===== src/rtl/wb_arbiter_if.sv =====
// Bus bundle for wb_arbiter: per-master request side plus the single interconnect side.
// Modport master is the arbiter's view; modport slave is the surrounding system's view.
interface wb_arbiter_if #(
    parameter int unsigned N_MASTERS = 2,
    parameter int unsigned ADR_W     = 4
);
    logic [N_MASTERS-1:0]       m_cyc;
    logic [N_MASTERS-1:0]       m_stb;
    logic [N_MASTERS-1:0]       m_we;
    logic [N_MASTERS*ADR_W-1:0] m_adr;
    logic [N_MASTERS*32-1:0]    m_dat_c;
    logic [31:0]                m_dat_p;
    logic [N_MASTERS-1:0]       m_ack;
    logic [N_MASTERS-1:0]       m_err;
    logic                       s_cyc;
    logic                       s_stb;
    logic                       s_we;
    logic [ADR_W-1:0]           s_adr;
    logic [31:0]                s_dat_c;
    logic [31:0]                s_dat_p;
    logic                       s_ack;
    logic [N_MASTERS-1:0]       grant;

    modport master (
        input  m_cyc, m_stb, m_we, m_adr, m_dat_c, s_dat_p, s_ack,
        output m_dat_p, m_ack, m_err, s_cyc, s_stb, s_we, s_adr, s_dat_c, grant
    );

    modport slave (
        output m_cyc, m_stb, m_we, m_adr, m_dat_c, s_dat_p, s_ack,
        input  m_dat_p, m_ack, m_err, s_cyc, s_stb, s_we, s_adr, s_dat_c, grant
    );
endinterface


===== src/rtl/wb_arbiter.sv =====
// Round-robin Wishbone arbiter: one master owns the interconnect for a whole cyc cycle.
// Define WB_ARBITER_TIMEOUT_EN to add the stall watchdog and FLUSH recovery state.
module wb_arbiter #(
    parameter int unsigned N_MASTERS = 2,
    parameter int unsigned ADR_W     = 4,
    parameter int unsigned TIMEOUT   = 255
) (
    input logic          clk,
    input logic          rst,
    wb_arbiter_if.master bus
);
    localparam int unsigned IDX_W = (N_MASTERS > 1) ? $clog2(N_MASTERS) : 1;

`ifdef WB_ARBITER_TIMEOUT_EN
    typedef enum logic [1:0] {IDLE, OWNED, FLUSH} state_t;
`else
    typedef enum logic [1:0] {IDLE, OWNED} state_t;
    localparam int unsigned unused_timeout = TIMEOUT;
`endif

    state_t           r_state;
    state_t           w_state_nx;
    logic [IDX_W-1:0] r_owner;
    logic [IDX_W-1:0] r_last;
    logic [IDX_W-1:0] w_owner_nx;
    logic [IDX_W-1:0] w_last_nx;
    logic [IDX_W-1:0] w_pick;
    logic [IDX_W-1:0] w_sel;
    logic             w_found;
    logic             w_timeout;

    // First requester scanning upward from last+1, wrapping.
    always_comb begin
        w_found = 1'b0;
        w_pick  = '0;
        for (int unsigned k = 1; k <= N_MASTERS; k++) begin
            for (int unsigned i = 0; i < N_MASTERS; i++) begin
                if (!w_found && bus.m_cyc[i] &&
                    ((int'(r_last) + k) % N_MASTERS) == i) begin
                    w_found = 1'b1;
                    w_pick  = IDX_W'(i);
                end
            end
        end
    end

`ifdef WB_ARBITER_TIMEOUT_EN
    logic [15:0] r_wdog;
    logic        w_stall;

    assign w_stall   = (r_state == OWNED) && bus.m_cyc[r_owner] &&
                       bus.m_stb[r_owner] && !bus.s_ack;
    assign w_timeout = w_stall && (r_wdog == 16'(TIMEOUT - 1));

    always_ff @(posedge clk or negedge rst) begin
        if (!rst)
            r_wdog <= '0;
        else if (w_stall && !w_timeout)
            r_wdog <= r_wdog + 16'd1;
        else
            r_wdog <= '0;
    end
`else
    assign w_timeout = 1'b0;
`endif

    always_ff @(posedge clk or negedge rst) begin
        if (!rst) begin
            r_state <= IDLE;
            r_owner <= '0;
            r_last  <= IDX_W'(N_MASTERS - 1);
        end else begin
            r_state <= w_state_nx;
            r_owner <= w_owner_nx;
            r_last  <= w_last_nx;
        end
    end

    always_comb begin
        w_state_nx = r_state;
        w_owner_nx = r_owner;
        w_last_nx  = r_last;
        case (r_state)
            IDLE: begin
                if (w_found) begin
                    w_state_nx = OWNED;
                    w_owner_nx = w_pick;
                    w_last_nx  = w_pick;
                end
            end
            OWNED: begin
                if (!bus.m_cyc[r_owner])
                    w_state_nx = IDLE;
`ifdef WB_ARBITER_TIMEOUT_EN
                else if (w_timeout)
                    w_state_nx = FLUSH;
            end
            FLUSH: begin
                if (!bus.m_cyc[r_owner])
                    w_state_nx = IDLE;
`endif
            end
            default: w_state_nx = IDLE;
        endcase
    end

    // Datapath mux; outside OWNED the don't-care bus fields follow master 0.
    always_comb begin
        w_sel       = (r_state == OWNED) ? r_owner : '0;
        bus.s_cyc   = 1'b0;
        bus.s_stb   = 1'b0;
        bus.s_we    = 1'b0;
        bus.s_adr   = '0;
        bus.s_dat_c = '0;
        bus.m_ack   = '0;
        bus.m_err   = '0;
        bus.grant   = '0;
        bus.m_dat_p = bus.s_dat_p;
        for (int unsigned i = 0; i < N_MASTERS; i++) begin
            if (w_sel == IDX_W'(i)) begin
                bus.s_we    = bus.m_we[i];
                bus.s_adr   = bus.m_adr[i*ADR_W +: ADR_W];
                bus.s_dat_c = bus.m_dat_c[i*32 +: 32];
            end
        end
        if (r_state == OWNED) begin
            bus.s_cyc          = bus.m_cyc[r_owner];
            bus.s_stb          = bus.m_stb[r_owner];
            bus.grant[r_owner] = 1'b1;
            bus.m_ack[r_owner] = bus.s_ack && !w_timeout;
            bus.m_err[r_owner] = w_timeout;
        end
`ifdef WB_ARBITER_TIMEOUT_EN
        if (r_state == FLUSH)
            bus.grant[r_owner] = 1'b1;
`endif
        if (!rst) begin
            bus.s_we    = 1'b0;
            bus.s_adr   = '0;
            bus.s_dat_c = '0;
            bus.m_dat_p = '0;
        end
    end
endmodule

===== src/flat_wrapper.sv =====
// flat-port wrapper written by rule: the top's interface ports become plain ports
module wb_arbiter_flat 
#(
    parameter int unsigned N_MASTERS = 2,
    parameter int unsigned ADR_W     = 4,
    parameter int unsigned TIMEOUT   = 255
)
  (clk, rst, bus_m_cyc, bus_m_stb, bus_m_we, bus_m_adr, bus_m_dat_c, bus_s_dat_p, bus_s_ack, bus_m_dat_p, bus_m_ack, bus_m_err, bus_s_cyc, bus_s_stb, bus_s_we, bus_s_adr, bus_s_dat_c, bus_grant);
  wb_arbiter_if #(.N_MASTERS(N_MASTERS), .ADR_W(ADR_W)) bus_i ();
  input logic clk;
  input logic rst;
  input wire logic [$bits(bus_i.m_cyc)-1:0] bus_m_cyc;
  input wire logic [$bits(bus_i.m_stb)-1:0] bus_m_stb;
  input wire logic [$bits(bus_i.m_we)-1:0] bus_m_we;
  input wire logic [$bits(bus_i.m_adr)-1:0] bus_m_adr;
  input wire logic [$bits(bus_i.m_dat_c)-1:0] bus_m_dat_c;
  input wire logic [$bits(bus_i.s_dat_p)-1:0] bus_s_dat_p;
  input wire logic [$bits(bus_i.s_ack)-1:0] bus_s_ack;
  output wire logic [$bits(bus_i.m_dat_p)-1:0] bus_m_dat_p;
  output wire logic [$bits(bus_i.m_ack)-1:0] bus_m_ack;
  output wire logic [$bits(bus_i.m_err)-1:0] bus_m_err;
  output wire logic [$bits(bus_i.s_cyc)-1:0] bus_s_cyc;
  output wire logic [$bits(bus_i.s_stb)-1:0] bus_s_stb;
  output wire logic [$bits(bus_i.s_we)-1:0] bus_s_we;
  output wire logic [$bits(bus_i.s_adr)-1:0] bus_s_adr;
  output wire logic [$bits(bus_i.s_dat_c)-1:0] bus_s_dat_c;
  output wire logic [$bits(bus_i.grant)-1:0] bus_grant;
  assign bus_i.m_cyc = bus_m_cyc;
  assign bus_i.m_stb = bus_m_stb;
  assign bus_i.m_we = bus_m_we;
  assign bus_i.m_adr = bus_m_adr;
  assign bus_i.m_dat_c = bus_m_dat_c;
  assign bus_i.s_dat_p = bus_s_dat_p;
  assign bus_i.s_ack = bus_s_ack;
  assign bus_m_dat_p = bus_i.m_dat_p;
  assign bus_m_ack = bus_i.m_ack;
  assign bus_m_err = bus_i.m_err;
  assign bus_s_cyc = bus_i.s_cyc;
  assign bus_s_stb = bus_i.s_stb;
  assign bus_s_we = bus_i.s_we;
  assign bus_s_adr = bus_i.s_adr;
  assign bus_s_dat_c = bus_i.s_dat_c;
  assign bus_grant = bus_i.grant;
  wb_arbiter #(.N_MASTERS(N_MASTERS), .ADR_W(ADR_W), .TIMEOUT(TIMEOUT)) u_core (.clk(clk), .rst(rst), .bus(bus_i));
endmodule

===== config.mk =====
export PLATFORM = ihp-sg13g2
export DESIGN_NAME = wb_arbiter_flat
export DESIGN_NICKNAME = d
export VERILOG_FILES = /design/src/rtl/wb_arbiter_if.sv /design/src/rtl/wb_arbiter.sv /design/src/flat_wrapper.sv
export SDC_FILE = /design/constraint.sdc
export NUM_CORES = 1
export LEC_CHECK = 0
export BUFFER_PORTS_ARGS = -buffer_cell sg13g2_buf_2
export CORE_UTILIZATION = 34
export CTS_CLUSTER_SIZE = 6
export DETAILED_ROUTE_END_ITERATION = 6
export PLACE_DENSITY_LB_ADDON = 0.1
export SLEW_MARGIN = 20
export SYNTH_ARGS = -nofsm -noshare
export SYNTH_HDL_FRONTEND = slang
export SYNTH_SLANG_ARGS = --single-unit

===== constraint.sdc =====
create_clock -name clk -period 2.2 [get_ports clk]
set_input_delay 0.22 -clock clk [delete_from_list [all_inputs] [get_ports clk]]
set_output_delay 0.22 -clock clk [all_outputs]
set_load 0.02 [all_outputs]

# Yosys cells after proc, flatten, opt, wreduce, memory -nomap -nowiden

Cells that the tools add are included.

Add/sub/neg operators: 2
Magnitude comparators: 2
Equality and inequality tests: 3
Muxes and demuxes: 28
Bitwise logic cells: 1
Reductions and logical operators: 16

Operators by type and width:

| cell                                                   | number |
|---|---|
| two-way mux 32 bit                                     | 3 |
| zero test 32 bit                                       | 2 |
| two-way mux 1 bit                                      | 17 |
| logical AND 1 bit                                      | 8 |
| two-way mux 2 bit                                      | 4 |
| two-way mux 4 bit                                      | 2 |
| one-hot mux 2 bit (2 select lines)                     | 1 |
| AND reduction 2 bit                                    | 2 |
| zero test 1 bit                                        | 3 |
| adder 1 bit (second input constant)                    | 2 |
| bitwise AND 2 bit                                      | 1 |
| == test 2 x 1 -> 1 bit (second input constant)         | 1 |
| zero test 2 bit                                        | 1 |
| < comparator 1 x 2 -> 1 bit (second input constant)    | 1 |
| inequality test 2 x 1 -> 1 bit (second input constant) | 1 |
| inequality test 2 bit (second input constant)          | 1 |
| demux 1 bit (select 1 bit)                             | 1 |
| >= comparator 1 bit (second input constant)            | 1 |

Bits in registers: 4
Bits of input ports: 113
Output and inout bits: 77
Logic and storage cells: 55

# Depth between registers and ports, before layout

Gate-level depths: netlist of run 1.

Depth after elaboration: 18
Gate-level depth with buffers: 5

# Worst setup path before layout of run 1

No wires, ideal clock.

Path kind: flip-flop to output port
Start point: register u_core.r_owner
End point: output port bus_s_dat_c[12]
Arrival time: 744 ps
Data required time: 1,980 ps
Slack: 1,236 ps
Stages on the path, launching flop included: 6
Path buffers: 2
Cell sequence: dfrbpq_1 -> nand2_2 -> buf_8 -> buf_16 -> mux2_1 -> and2_1

Word-level cells in the longest chain between the ends: 3

Ends and longest elaborated chain:

| what                     | line               | text |
|---|---|---|
| start: declaration       | wb_arbiter.sv:23   | `logic [IDX_W-1:0] r_owner;` |
| start signal: assignment | wb_arbiter.sv:74   | `r_owner <= w_owner_nx;` |
| two-way mux 1 bit        | wb_arbiter.sv:109  | `w_sel = (r_state == OWNED) ? r_owner : '0;` |
| two-way mux 32 bit       | wb_arbiter.sv:120  | `if (w_sel == IDX_W'(i)) begin` |
| two-way mux 32 bit       | wb_arbiter.sv:137  | `if (!rst) begin` |
| end: declaration         | flat_wrapper.sv:26 | `output wire logic [$bits(bus_i.s_dat_c)-1:0] bus_s_dat_c;` |

No other way between the ends.

# Final worst setup path of run 1

Start point: register u_core.r_owner
End point: output port bus_s_adr[0]

Word-level cells in the longest chain between the ends: 3

Ends and longest elaborated chain:

| what              | line               | text |
|---|---|---|
| two-way mux 1 bit | wb_arbiter.sv:109  |  |
| two-way mux 4 bit | wb_arbiter.sv:120  |  |
| two-way mux 4 bit | wb_arbiter.sv:137  |  |
| end: declaration  | flat_wrapper.sv:25 | `output wire logic [$bits(bus_i.s_adr)-1:0] bus_s_adr;` |

No other way between the ends.

==> results by group, run 1 <==
Run status
  – Result of the run: completed

GRT
  – Pin count of the biggest net entering global routing: 9
  – Antenna violations before repair: 0
  – GRT Resource Usage Total: 9.60%
  – Total overflow reported by the global router: 0
  – Via count of the first global-routing pass: 1643
  – Global-route wire length before repair: 12200 um

Timing
  – Pins over their slew limit: 0
  – Tightest Pin Transition: 0.215 ns
  – RSZ-0062 raised after global routing: no
  – Number of max-fanout violations in the final report: 0
  – Setup TNS: 0 ns
  – Fin Hold WS: 0.258 ns
  – Min Clock Period, post-route: 1.54 ns
  – Max Freq: 0.648 GHz
  – Setup-violating endpoint count in the final report: 0
  – Number of endpoints with negative hold slack in the final report: 0
  – Largest clock skew in the final design: 0.00260 ns
  – Final Cycle Share: 70.2%
  – Max_slew headroom: 91.4%

Worst setup path
  – Library cell appearing most often on the critical path: buf_1
  – Worst setup slack for register-to-register paths: 1.56 ns
  – Worst Path Class, Setup: reg -> out
  – Cell chain of the critical path: nand2_2 -> buf_1 -> buf_1 -> mux2_1 -> and2_1 -> buf_2
  – Launch point of the critical path: u_core.r_owner
  – Total stage count of the critical path: 6
  – Worst reg2reg path depth: 3
  – Beginning of the worst register-to-register path: u_core.r_owner
  – Slowest CP cell: buf_1
  – WP data arrival: 1.32 ns
  – Critical path peak fanout: 8
  – CP Capture Point: bus_s_adr[0]
  – Largest incremental delay on the critical path: 0.26 ns
  – Startpoint types: flop
  – Endpoint of the worst register-to-register path: u_core.r_state[0]
  – Req. time, crit path: 1.98 ns
  – Top delay family on crit path: buffers and inverters
  – Worst setup EP type: output pin
  – Total buffers and inverters traversed by the critical path: 3

Pwr
  – Worst VDD drop: 2.22 mV
  – Static power due to leakage: 0.137 uW
  – Power density over the cells: 225 nW/um^2

Logic synthesis
  – Warnings, synthesis: 1
  – Sequential cell area fraction in the yosys report: 7.99%
  – Synthesized instance count: 146
  – Cell variety after synth: 17
  – Cell Area, Synth: 1840 sq um
  – Biggest area consumer among synthesized cells: mux2_1
  – Ranking of synthesized cells by area: mux2_1 37%, and2_1 35%, dfrbpq_1 8.0%
  – Top cell type's share of synthesized area: 37.5%
  – Synth Register Bits: 3
  – Mean area per synthesized cell: 12.6 sq um

Floorplanning
  – Starting density of the core: 35.1%
  – TAP cells: 0
  – Core Footprint: 5240 sq um
  – Number of placement rows: 19
  – Die Footprint: 11800 sq um
  – Top-level port count: 190
  – Y dimension of the die: 109 um
  – Die width: 109 um

Finish
  – Commonest cells after routing, fill and taps aside: 187 x buf_2, 70 x and2_1, 38 x mux2_1, 16 x buf_1, 5 x inv_1
  – Net count reported at finish: 454
  – Commonest non-fill, non-tap cell in the layout: buf_2
  – Area growth from synthesis to layout: 90.4%
  – Ratio of cells with drive above 1 in the final layout: 56.2%
  – Utilization after layout: 66.9%
  – Antenna diode instance count: 0

Routing
  – Detailed-route DRC error count: 0
  – Detailed-route vias per instance: 4.50
  – Sum of routed wire segments on Metal2: 4310 um
  – Metal3 routed WL: 4150 um
  – Number of iterations in the first detailed-routing pass: 4
  – Final antenna-violating net count: 0
  – Routed Metal4 length: 48 um
  – Drt initial violations: 82
  – DR top layer: Metal4
  – DR WL/cell: 25.0 um
  – WL final: 8510 um
  – Via Count: 1529

Place
  – Final RePlAce weighted congestion: 0.638
  – Total half-perimeter wirelength after legalization and detailed placement: 7810 um
  – IO Port Bufs: 187

Clocking
  – TritonCTS clock tree: done
  – Latest clock arrival within the worst-skew pair: 0.16 ns
  – CTS buffer count: 3
  – Number of clock sinks: 3
  – Number of instances resized during post-cts repair: 0
  – H-tree depth: 1
  – Post CTS Setup Buffer Count: 0
  – Clock slew at the register clock pins of the worst setup and hold paths: 0.03 ns
  – CTS Buffer Depth: 2
  – Hold-fix buffer count after cts: 0
  – Cell at the root of the clock tree: buf_4

Hold path
  – Hold Path Class: in -> reg

Flow run
  – Max Cap Violations: 0
where the power goes:
group | total (uW) | switching (uW) | internal (uW)
combinational | 599 | 271 | 328
clock | 73.3 | 22.4 | 50.9
sequential | 116 | 14.9 | 102
worst min-delay path, delay by kind of cell:
kind / cells / cell delay (ns)
buffers and inverters: 1 / 0.07
and+or+nand+nor: 2 / 0.09
synth_stat cells:
cell and number:
a21oi_1 3, and2_1 70, buf_1 8, buf_16 2, buf_2 2, buf_4 1
buf_8 1, dfrbpq_1 3, inv_1 4, mux2_1 38, nand2_1 3, nand2_2 1
nand2b_1 2, nor2_1 4, nor3_1 2, o21ai_1 1, tielo 1
per-stage QoR:
stage	worst slack (ns)	cells	power [uW]	instance area, sq um
floorplan	1.24	147	570	1850
global placement	0.857	336	712	3450
detailed placement	0.828	336	716	3450
CTS	0.656	340	793	3500
global route	0.549	340	845	3500
finish	0.656	340	789	3500
registers in the layout, summed over array words and instances (netlist names):
signal,flops
u_core.r_last,1
u_core.r_owner,1
u_core.r_state,1
layout make-up:
cell class	instances	area, sq um
repair buffers	203	1810
fillers	297	1740
clock buffers	3	43.5
multi-input cells	124	1460
inverters	4	21.8
clock inverters	1	5.44
tie cells	2	14.5
flip-flops and latches	3	147
worst min path at each step:
stage | slack (ns) | cells past startpoint | startpoint | endpoint
floorplan | 0.27 | 1 | u_core.r_last | u_core.r_last
global placement | 0.29 | 1 | u_core.r_last | u_core.r_last
detailed placement | 0.30 | 1 | u_core.r_last | u_core.r_last
CTS | 0.25 | 3 | bus_m_cyc[0] | u_core.r_state[0]
global route | 0.26 | 3 | bus_m_cyc[1] | u_core.r_state[0]
finish | 0.26 | 3 | bus_m_cyc[0] | u_core.r_state[0]
cells by family (layout without fill, tap and decap cells):
| group | after synthesis | count (layout) | share of synthesized area (%) |
|---|---|---|---|
| mux | 38 | 38 | 37.5 |
| buf+inv | 18 | 211 | 12.3 |
| flops | 3 | 3 | 7.99 |
| simple gates | 82 | 82 | 39.8 |
| other cells | 1 | 2 | 0.394 |
| compound gates | 4 | 4 | 1.97 |
routing by layer:
layer,up-vias,global-route usage (%)
Metal1,852,-
Metal2,669,22.6
Metal3,8,16.6
Metal4,0,0
Metal5,-,0
(Power assumes the default switching activity.)
==> inputs of run 2 (changes only) <==
CORE_UTILIZATION = 32   (was 34)
clock period = 1.5 ns   (was 2.2 ns; I/O delays follow)
==> results by group, run 2 (synthesized netlist as in run 1, its figures left out) <==
Finish
  – Antenna diode instance count: 0 (unchanged)
  – Commonest non-fill, non-tap cell in the layout: buf_2 (unchanged)
  – Net count reported at finish: 457 (was 454)
  – Commonest cells after routing, fill and taps aside: 187 x buf_2, 70 x and2_1, 38 x mux2_1, 19 x buf_1, 5 x inv_1 (was 187 x buf_2, 70 x and2_1, 38 x mux2_1, 16 x buf_1, 5 x inv_1)
  – Area growth from synthesis to layout: 91.6% (was 90.4%)
  – Ratio of cells with drive above 1 in the final layout: 55.7% (was 56.2%)
  – Biggest registers after layout: u_core.r_last x1, u_core.r_owner x1, u_core.r_state x1 (unchanged)

Timing
  – Tightest Pin Transition: 0.230 ns (was 0.215 ns)
  – Pins over their slew limit: 0 (unchanged)
  – Number of endpoints with negative hold slack in the final report: 0 (unchanged)
  – RSZ-0062 raised after global routing: no (unchanged)
  – Number of max-fanout violations in the final report: 0 (unchanged)
  – Final Cycle Share: 82.6%
  – Largest clock skew in the final design: 0.00383 ns (was 0.00260 ns)
  – Setup TNS: 0 ns (unchanged)
  – Slack of the critical path: 0.261 ns (was 0.656 ns)
  – Min Clock Period, post-route: 1.24 ns
  – Max Freq: 0.807 GHz
  – Setup-violating endpoint count in the final report: 0 (unchanged)
  – Max_slew headroom: 90.8% (was 91.4%)

Floorplanning
  – TAP cells: 0 (unchanged)
  – Die Footprint: 12300 sq um (was 11800 sq um)
  – Top-level port count: 190 (unchanged)
  – Number of placement rows: 19 (unchanged)
  – Starting density of the core: 34.0% (was 35.1%)
  – Die width: 111 um (was 109 um)
  – Core Footprint: 5410 sq um (was 5240 sq um)
  – Y dimension of the die: 111 um (was 109 um)

GRT
  – Via count of the first global-routing pass: 1572 (was 1643)
  – GRT Resource Usage Total: 8.99% (was 9.60%)
  – Total overflow reported by the global router: 0 (unchanged)
  – Global-route wire length before repair: 11800 um (was 12200 um)
  – Antenna violations before repair: 0 (unchanged)
  – Pin count of the biggest net entering global routing: 9 (unchanged)

Routing
  – WL final: 8480 um (was 8510 um)
  – Number of iterations in the first detailed-routing pass: 4 (unchanged)
  – Via Count: 1487 (was 1529)
  – Drt initial violations: 65 (was 82)
  – Detailed-route vias per instance: 4.34 (was 4.50)
  – Detailed-route DRC error count: 0 (unchanged)
  – Final antenna-violating net count: 0 (unchanged)
  – DR WL/cell: 24.7 um (was 25.0 um)

Flow run
  – Max Cap Violations: 0 (unchanged)

Worst setup path
  – Startpoint types: flop (unchanged)
  – Largest incremental delay on the critical path: 0.24 ns (was 0.26 ns)
  – Total buffers and inverters traversed by the critical path: 2 (was 3)
  – Top delay family on crit path: buffers and inverters (unchanged)
  – Worst setup EP type: output pin (unchanged)
  – Worst setup slack for register-to-register paths: 0.84 ns (was 1.56 ns)
  – Critical path peak fanout: 8 (unchanged)
  – Cell chain of the critical path: nand2_2 -> buf_1 -> mux2_1 -> and2_1 -> buf_2 (was nand2_2 -> buf_1 -> buf_1 -> mux2_1 -> and2_1 -> buf_2)
  – Slowest CP cell: dfrbpq_1 (was buf_1)
  – WP data arrival: 1.09 ns (was 1.32 ns)
  – Req. time, crit path: 1.35 ns (was 1.98 ns)
  – Worst Path Class, Setup: reg -> out (unchanged)

Place
  – Total half-perimeter wirelength after legalization and detailed placement: 7870 um (was 7810 um)
  – Final RePlAce weighted congestion: 0.623 (was 0.638)
  – Place WS: 0.399 ns (was 0.828 ns)
  – IO Port Bufs: 187 (unchanged)

Clocking
  – Post CTS Setup Buffer Count: 0 (unchanged)
  – H-tree depth: 1 (unchanged)
  – Clock slew at the register clock pins of the worst setup and hold paths: 0.03 ns (about the same)
  – Number of instances resized during post-cts repair: 0 (unchanged)
  – Hold-fix buffer count after cts: 0 (unchanged)
  – Cell at the root of the clock tree: buf_4 (unchanged)
  – TritonCTS clock tree: done (unchanged)
  – Latest clock arrival within the worst-skew pair: 0.16 ns (about the same)
  – CTS Buffer Depth: 2 (unchanged)
  – Number of clock sinks: 3 (unchanged)
  – CTS buffer count: 3 (unchanged)

Pwr
  – Power density over the cells: 328 nW/um^2 (was 225 nW/um^2)
  – Static power due to leakage: 0.143 uW (was 0.137 uW)
  – Worst VDD drop: 3.25 mV (was 2.22 mV)

Hold path
  – Hold Path Class: in -> reg (unchanged)

Run status
  – Result of the run: completed (unchanged)
run 2: worst paths after layout:
kind,start,to,cells after the start
max,u_core.r_owner,bus_s_dat_c[31],5
min,bus_m_cyc[0],u_core.r_last,3
max reg2reg,u_core.r_owner,u_core.r_state[0],3
min reg2reg,u_core.r_last,u_core.r_last,1
max in group asynchronous,rst,u_core.r_owner,3
min in group asynchronous,rst,u_core.r_last,2
run 2: final cells by class:
| cell class | count | area [sq um] |
|---|---|---|
| clock inverters | 1 | 5.44 |
| fillers | 322 | 1890 |
| tie cells | 2 | 14.5 |
| inverters | 4 | 21.8 |
| multi-input cells | 124 | 1460 |
| repair buffers | 206 | 1830 |
| flip-flops and latches | 3 | 147 |
| clock buffers | 3 | 43.5 |
run 2: through the flow:
stage	util (%)	total power, uW	std cells	hold WS [ns]	instance area (sq um)
6_report	65.1	1160	343	0.199	3530
5_1_grt	65.1	1240	343	0.216	3530
4_1_cts	65.1	1170	343	0.195	3530
3_5_place_dp	64.2	1060	339	0.298	3480
3_3_place_gp	64.2	1050	339	0.284	3480
2_1_floorplan	-	835	147	0.247	1850
run 2: routing by layer:
metal   global-route usage (%)  routed length [um]  vias to the layer above
Metal5                       0                   0                        -
Metal4                       0                  25                        0
Metal3                    16.7                4560                        8
Metal2                    19.6                3890                      620
Metal1                       -                   -                      859
run 2: power by group:
group | switching (uW) | total [uW] | internal, uW
Clock | 29.8 | 104 | 74.6
Sequential | 22.1 | 171 | 149
Combinational | 397 | 882 | 485
Total | 449 | 1160 | 708
run 2: worst register-to-register path, stage delays in order (launching register included):
cell and delay, ns:
dfrbpq_1 0.24, mux2_1 0.20, nor2_1 0.06, nor2_1 0.05
==> inputs of run 3 (changes only) <==
clock period = 1.2 ns   (was 1.5 ns; I/O delays follow)
==> results by group, run 3 (synthesized netlist as in run 1, its figures left out) <==
Routing
  – Detailed-route vias per instance: 4.49 (was 4.34)
  – Via Count: 1562 (was 1487)
  – DR WL/cell: 24.8 um (was 24.7 um)
  – Metal3 routed WL: 4610 um (was 4560 um)
  – Drt initial violations: 57 (was 65)
  – DR top layer: Metal4 (unchanged)
  – Final antenna-violating net count: 0 (unchanged)
  – Sum of routed wire segments on Metal2: 3960 um (was 3890 um)
  – WL final: 8640 um (was 8480 um)
  – Detailed-route DRC error count: 0 (unchanged)
  – Number of iterations in the first detailed-routing pass: 4 (unchanged)
  – Routed Metal4 length: 74 um (was 25 um)

Timing
  – Number of endpoints with negative hold slack in the final report: 0 (unchanged)
  – Max_slew headroom: 94.8% (was 90.8%)
  – Setup-violating endpoint count in the final report: 0 (unchanged)
  – RSZ-0062 raised after global routing: no (unchanged)
  – Fin Hold WS: 0.163 ns (was 0.199 ns)
  – Number of max-fanout violations in the final report: 0 (unchanged)
  – Pins over their slew limit: 0 (unchanged)
  – Largest clock skew in the final design: 0.00269 ns (was 0.00383 ns)
  – Tightest Pin Transition: 0.130 ns (was 0.230 ns)
  – Final Cycle Share: 92.6%
  – Max Freq: 0.900 GHz
  – Min Clock Period, post-route: 1.11 ns
  – Setup TNS: 0 ns (unchanged)

Finish
  – Utilization after layout: 66.4% (was 65.1%)
  – Antenna diode instance count: 0 (unchanged)
  – Area used by sequential logic in the layout: 151 sq um (was 147 sq um)
  – Post-route design area: 3600 sq um (was 3530 sq um)
  – Multi-input gate area in the final layout: 1460 sq um (unchanged)
  – Commonest cells after routing, fill and taps aside: 192 x buf_2, 70 x and2_1, 38 x mux2_1, 16 x buf_1, 6 x buf_4 (was 187 x buf_2, 70 x and2_1, 38 x mux2_1, 19 x buf_1, 5 x inv_1)
  – Ratio of cells with drive above 1 in the final layout: 57.8% (was 55.7%)
  – Net count reported at finish: 462 (was 457)
  – Area growth from synthesis to layout: 95.5% (was 91.6%)
  – Commonest non-fill, non-tap cell in the layout: buf_2 (unchanged)
  – Total of fill cells in the finished design: 294 (was 322)
  – Biggest registers after layout: u_core.r_last x1, u_core.r_owner x1, u_core.r_state x1 (unchanged)

Clocking
  – Latest clock arrival within the worst-skew pair: 0.15 ns (was 0.16 ns)
  – H-tree depth: 1 (unchanged)
  – TritonCTS clock tree: done (unchanged)
  – CTS buffer count: 3 (unchanged)
  – CTS Buffer Depth: 2 (unchanged)
  – Number of clock sinks: 3 (unchanged)
  – Cell at the root of the clock tree: buf_4 (unchanged)
  – Clock slew at the register clock pins of the worst setup and hold paths: 0.03 ns (about the same)

GRT
  – Pin count of the biggest net entering global routing: 9 (unchanged)
  – Antenna violations before repair: 0 (unchanged)
  – Total overflow reported by the global router: 0 (unchanged)
  – GRT Resource Usage Total: 9.21% (was 8.99%)
  – Global-route wire length before repair: 12200 um (was 11800 um)
  – Via count of the first global-routing pass: 1649 (was 1572)

Worst setup path
  – Worst setup EP type: output pin (unchanged)
  – Worst Path Class, Setup: reg -> out (unchanged)
  – Critical path peak fanout: 6 (was 8)
  – Startpoint types: flop (unchanged)
  – WP data arrival: 0.99 ns (was 1.09 ns)
  – Req. time, crit path: 1.08 ns (was 1.35 ns)

Pwr
  – Power Total: 1500 uW (was 1160 uW)
  – Worst VDD drop: 7.01 mV (was 3.25 mV)
  – Fraction of power consumed by the clock network: 8.6% (was 9.0%)
  – Static power due to leakage: 0.145 uW (was 0.143 uW)
  – Internal power consumption: 929 uW (was 708 uW)
  – Logic pwr share: 76.9% (was 76.2%)
  – Net switching power: 569 uW (was 449 uW)
  – Switching fraction of total power: 38.0% (was 38.8%)
  – Power density over the cells: 417 nW/um^2 (was 328 nW/um^2)
  – Part of the power in registers: 14.5% (was 14.8%)

Place
  – Final RePlAce weighted congestion: 0.603 (was 0.623)
  – IO Port Bufs: 187 (unchanged)
  – Total half-perimeter wirelength after legalization and detailed placement: 7850 um (was 7870 um)
  – Cell area after placement: 3510 sq um (was 3480 sq um)

Floorplanning
  – Number of placement rows: 19 (unchanged)
  – Core Footprint: 5410 sq um (unchanged)
  – Starting density of the core: 34.0% (unchanged)
  – Die Footprint: 12300 sq um (unchanged)
  – Die width: 111 um (unchanged)
  – TAP cells: 0 (unchanged)
  – Y dimension of the die: 111 um (unchanged)
  – Top-level port count: 190 (unchanged)

Flow run
  – Max Cap Violations: 0 (unchanged)

Hold path
  – Hold Path Class: in -> reg (unchanged)

Run status
  – Result of the run: completed (unchanged)
-- run 3: final timing paths --
check                          startpoint           endpoint  slack (ns)  cells after the start
setup / recovery           u_core.r_owner     bus_s_dat_c[7]        0.09                      6
hold / removal               bus_m_cyc[1]  u_core.r_state[0]        0.16                      3
setup reg to reg           u_core.r_owner  u_core.r_state[0]        0.59                      3
hold reg to reg             u_core.r_last      u_core.r_last        0.29                      1
max in group asynchronous             rst     u_core.r_owner        0.82                      2
min in group asynchronous             rst  u_core.r_state[0]        0.19                      1
-- run 3: per-layer routing --
metal	vias up	track usage (%)
Metal3	18	17.3
Metal5	-	0
Metal4	0	0
Metal2	674	19.8
Metal1	870	-
-- run 3: layout make-up --
class | count | area share [%]
repair buffers | 211 | 52.9
multi-input cells | 124 | 40.6
flip-flops and latches | 3 | 4.19
clock buffers | 3 | 1.21
inverters | 4 | 0.605
tie cells | 2 | 0.404
clock inverters | 1 | 0.151
-- run 3: timing repair --
action	CTS	global route
pin swaps	1	0
resized for setup	0	2
setup endpoints to repair	15	14
hold endpoints to repair	0	0
hold buffers	0	0
setup buffers	3	0
-- run 3: critical path: stages, from the launching register on --
cell	delay, ns
dfrbpq_2	0.21
nand2_2	0.06
buf_4	0.10
buf_1	0.12
mux2_1	0.18
and2_1	0.08
buf_2	0.09
-- run 3: power by group through the flow --
stage / registers (uW) / logic, uW / clock network (uW)
2_1_floorplan: 209 / 836 / 0
3_3_place_gp: 213 / 1120 / 0
3_5_place_dp: 213 / 1130 / 0
4_1_cts: 214 / 1160 / 130
5_1_grt: 223 / 1230 / 137
6_report: 218 / 1150 / 128
-- run 3: metrics by stage --
| step | instances | setup WS, ns |
|---|---|---|
| after floorplan | 147 | 0.336 |
| after global placement | 341 | 0.199 |
| after detailed placement | 341 | 0.150 |
| after CTS | 348 | 0.0412 |
| after global routing | 348 | 0.0175 |
| final | 348 | 0.0889 |
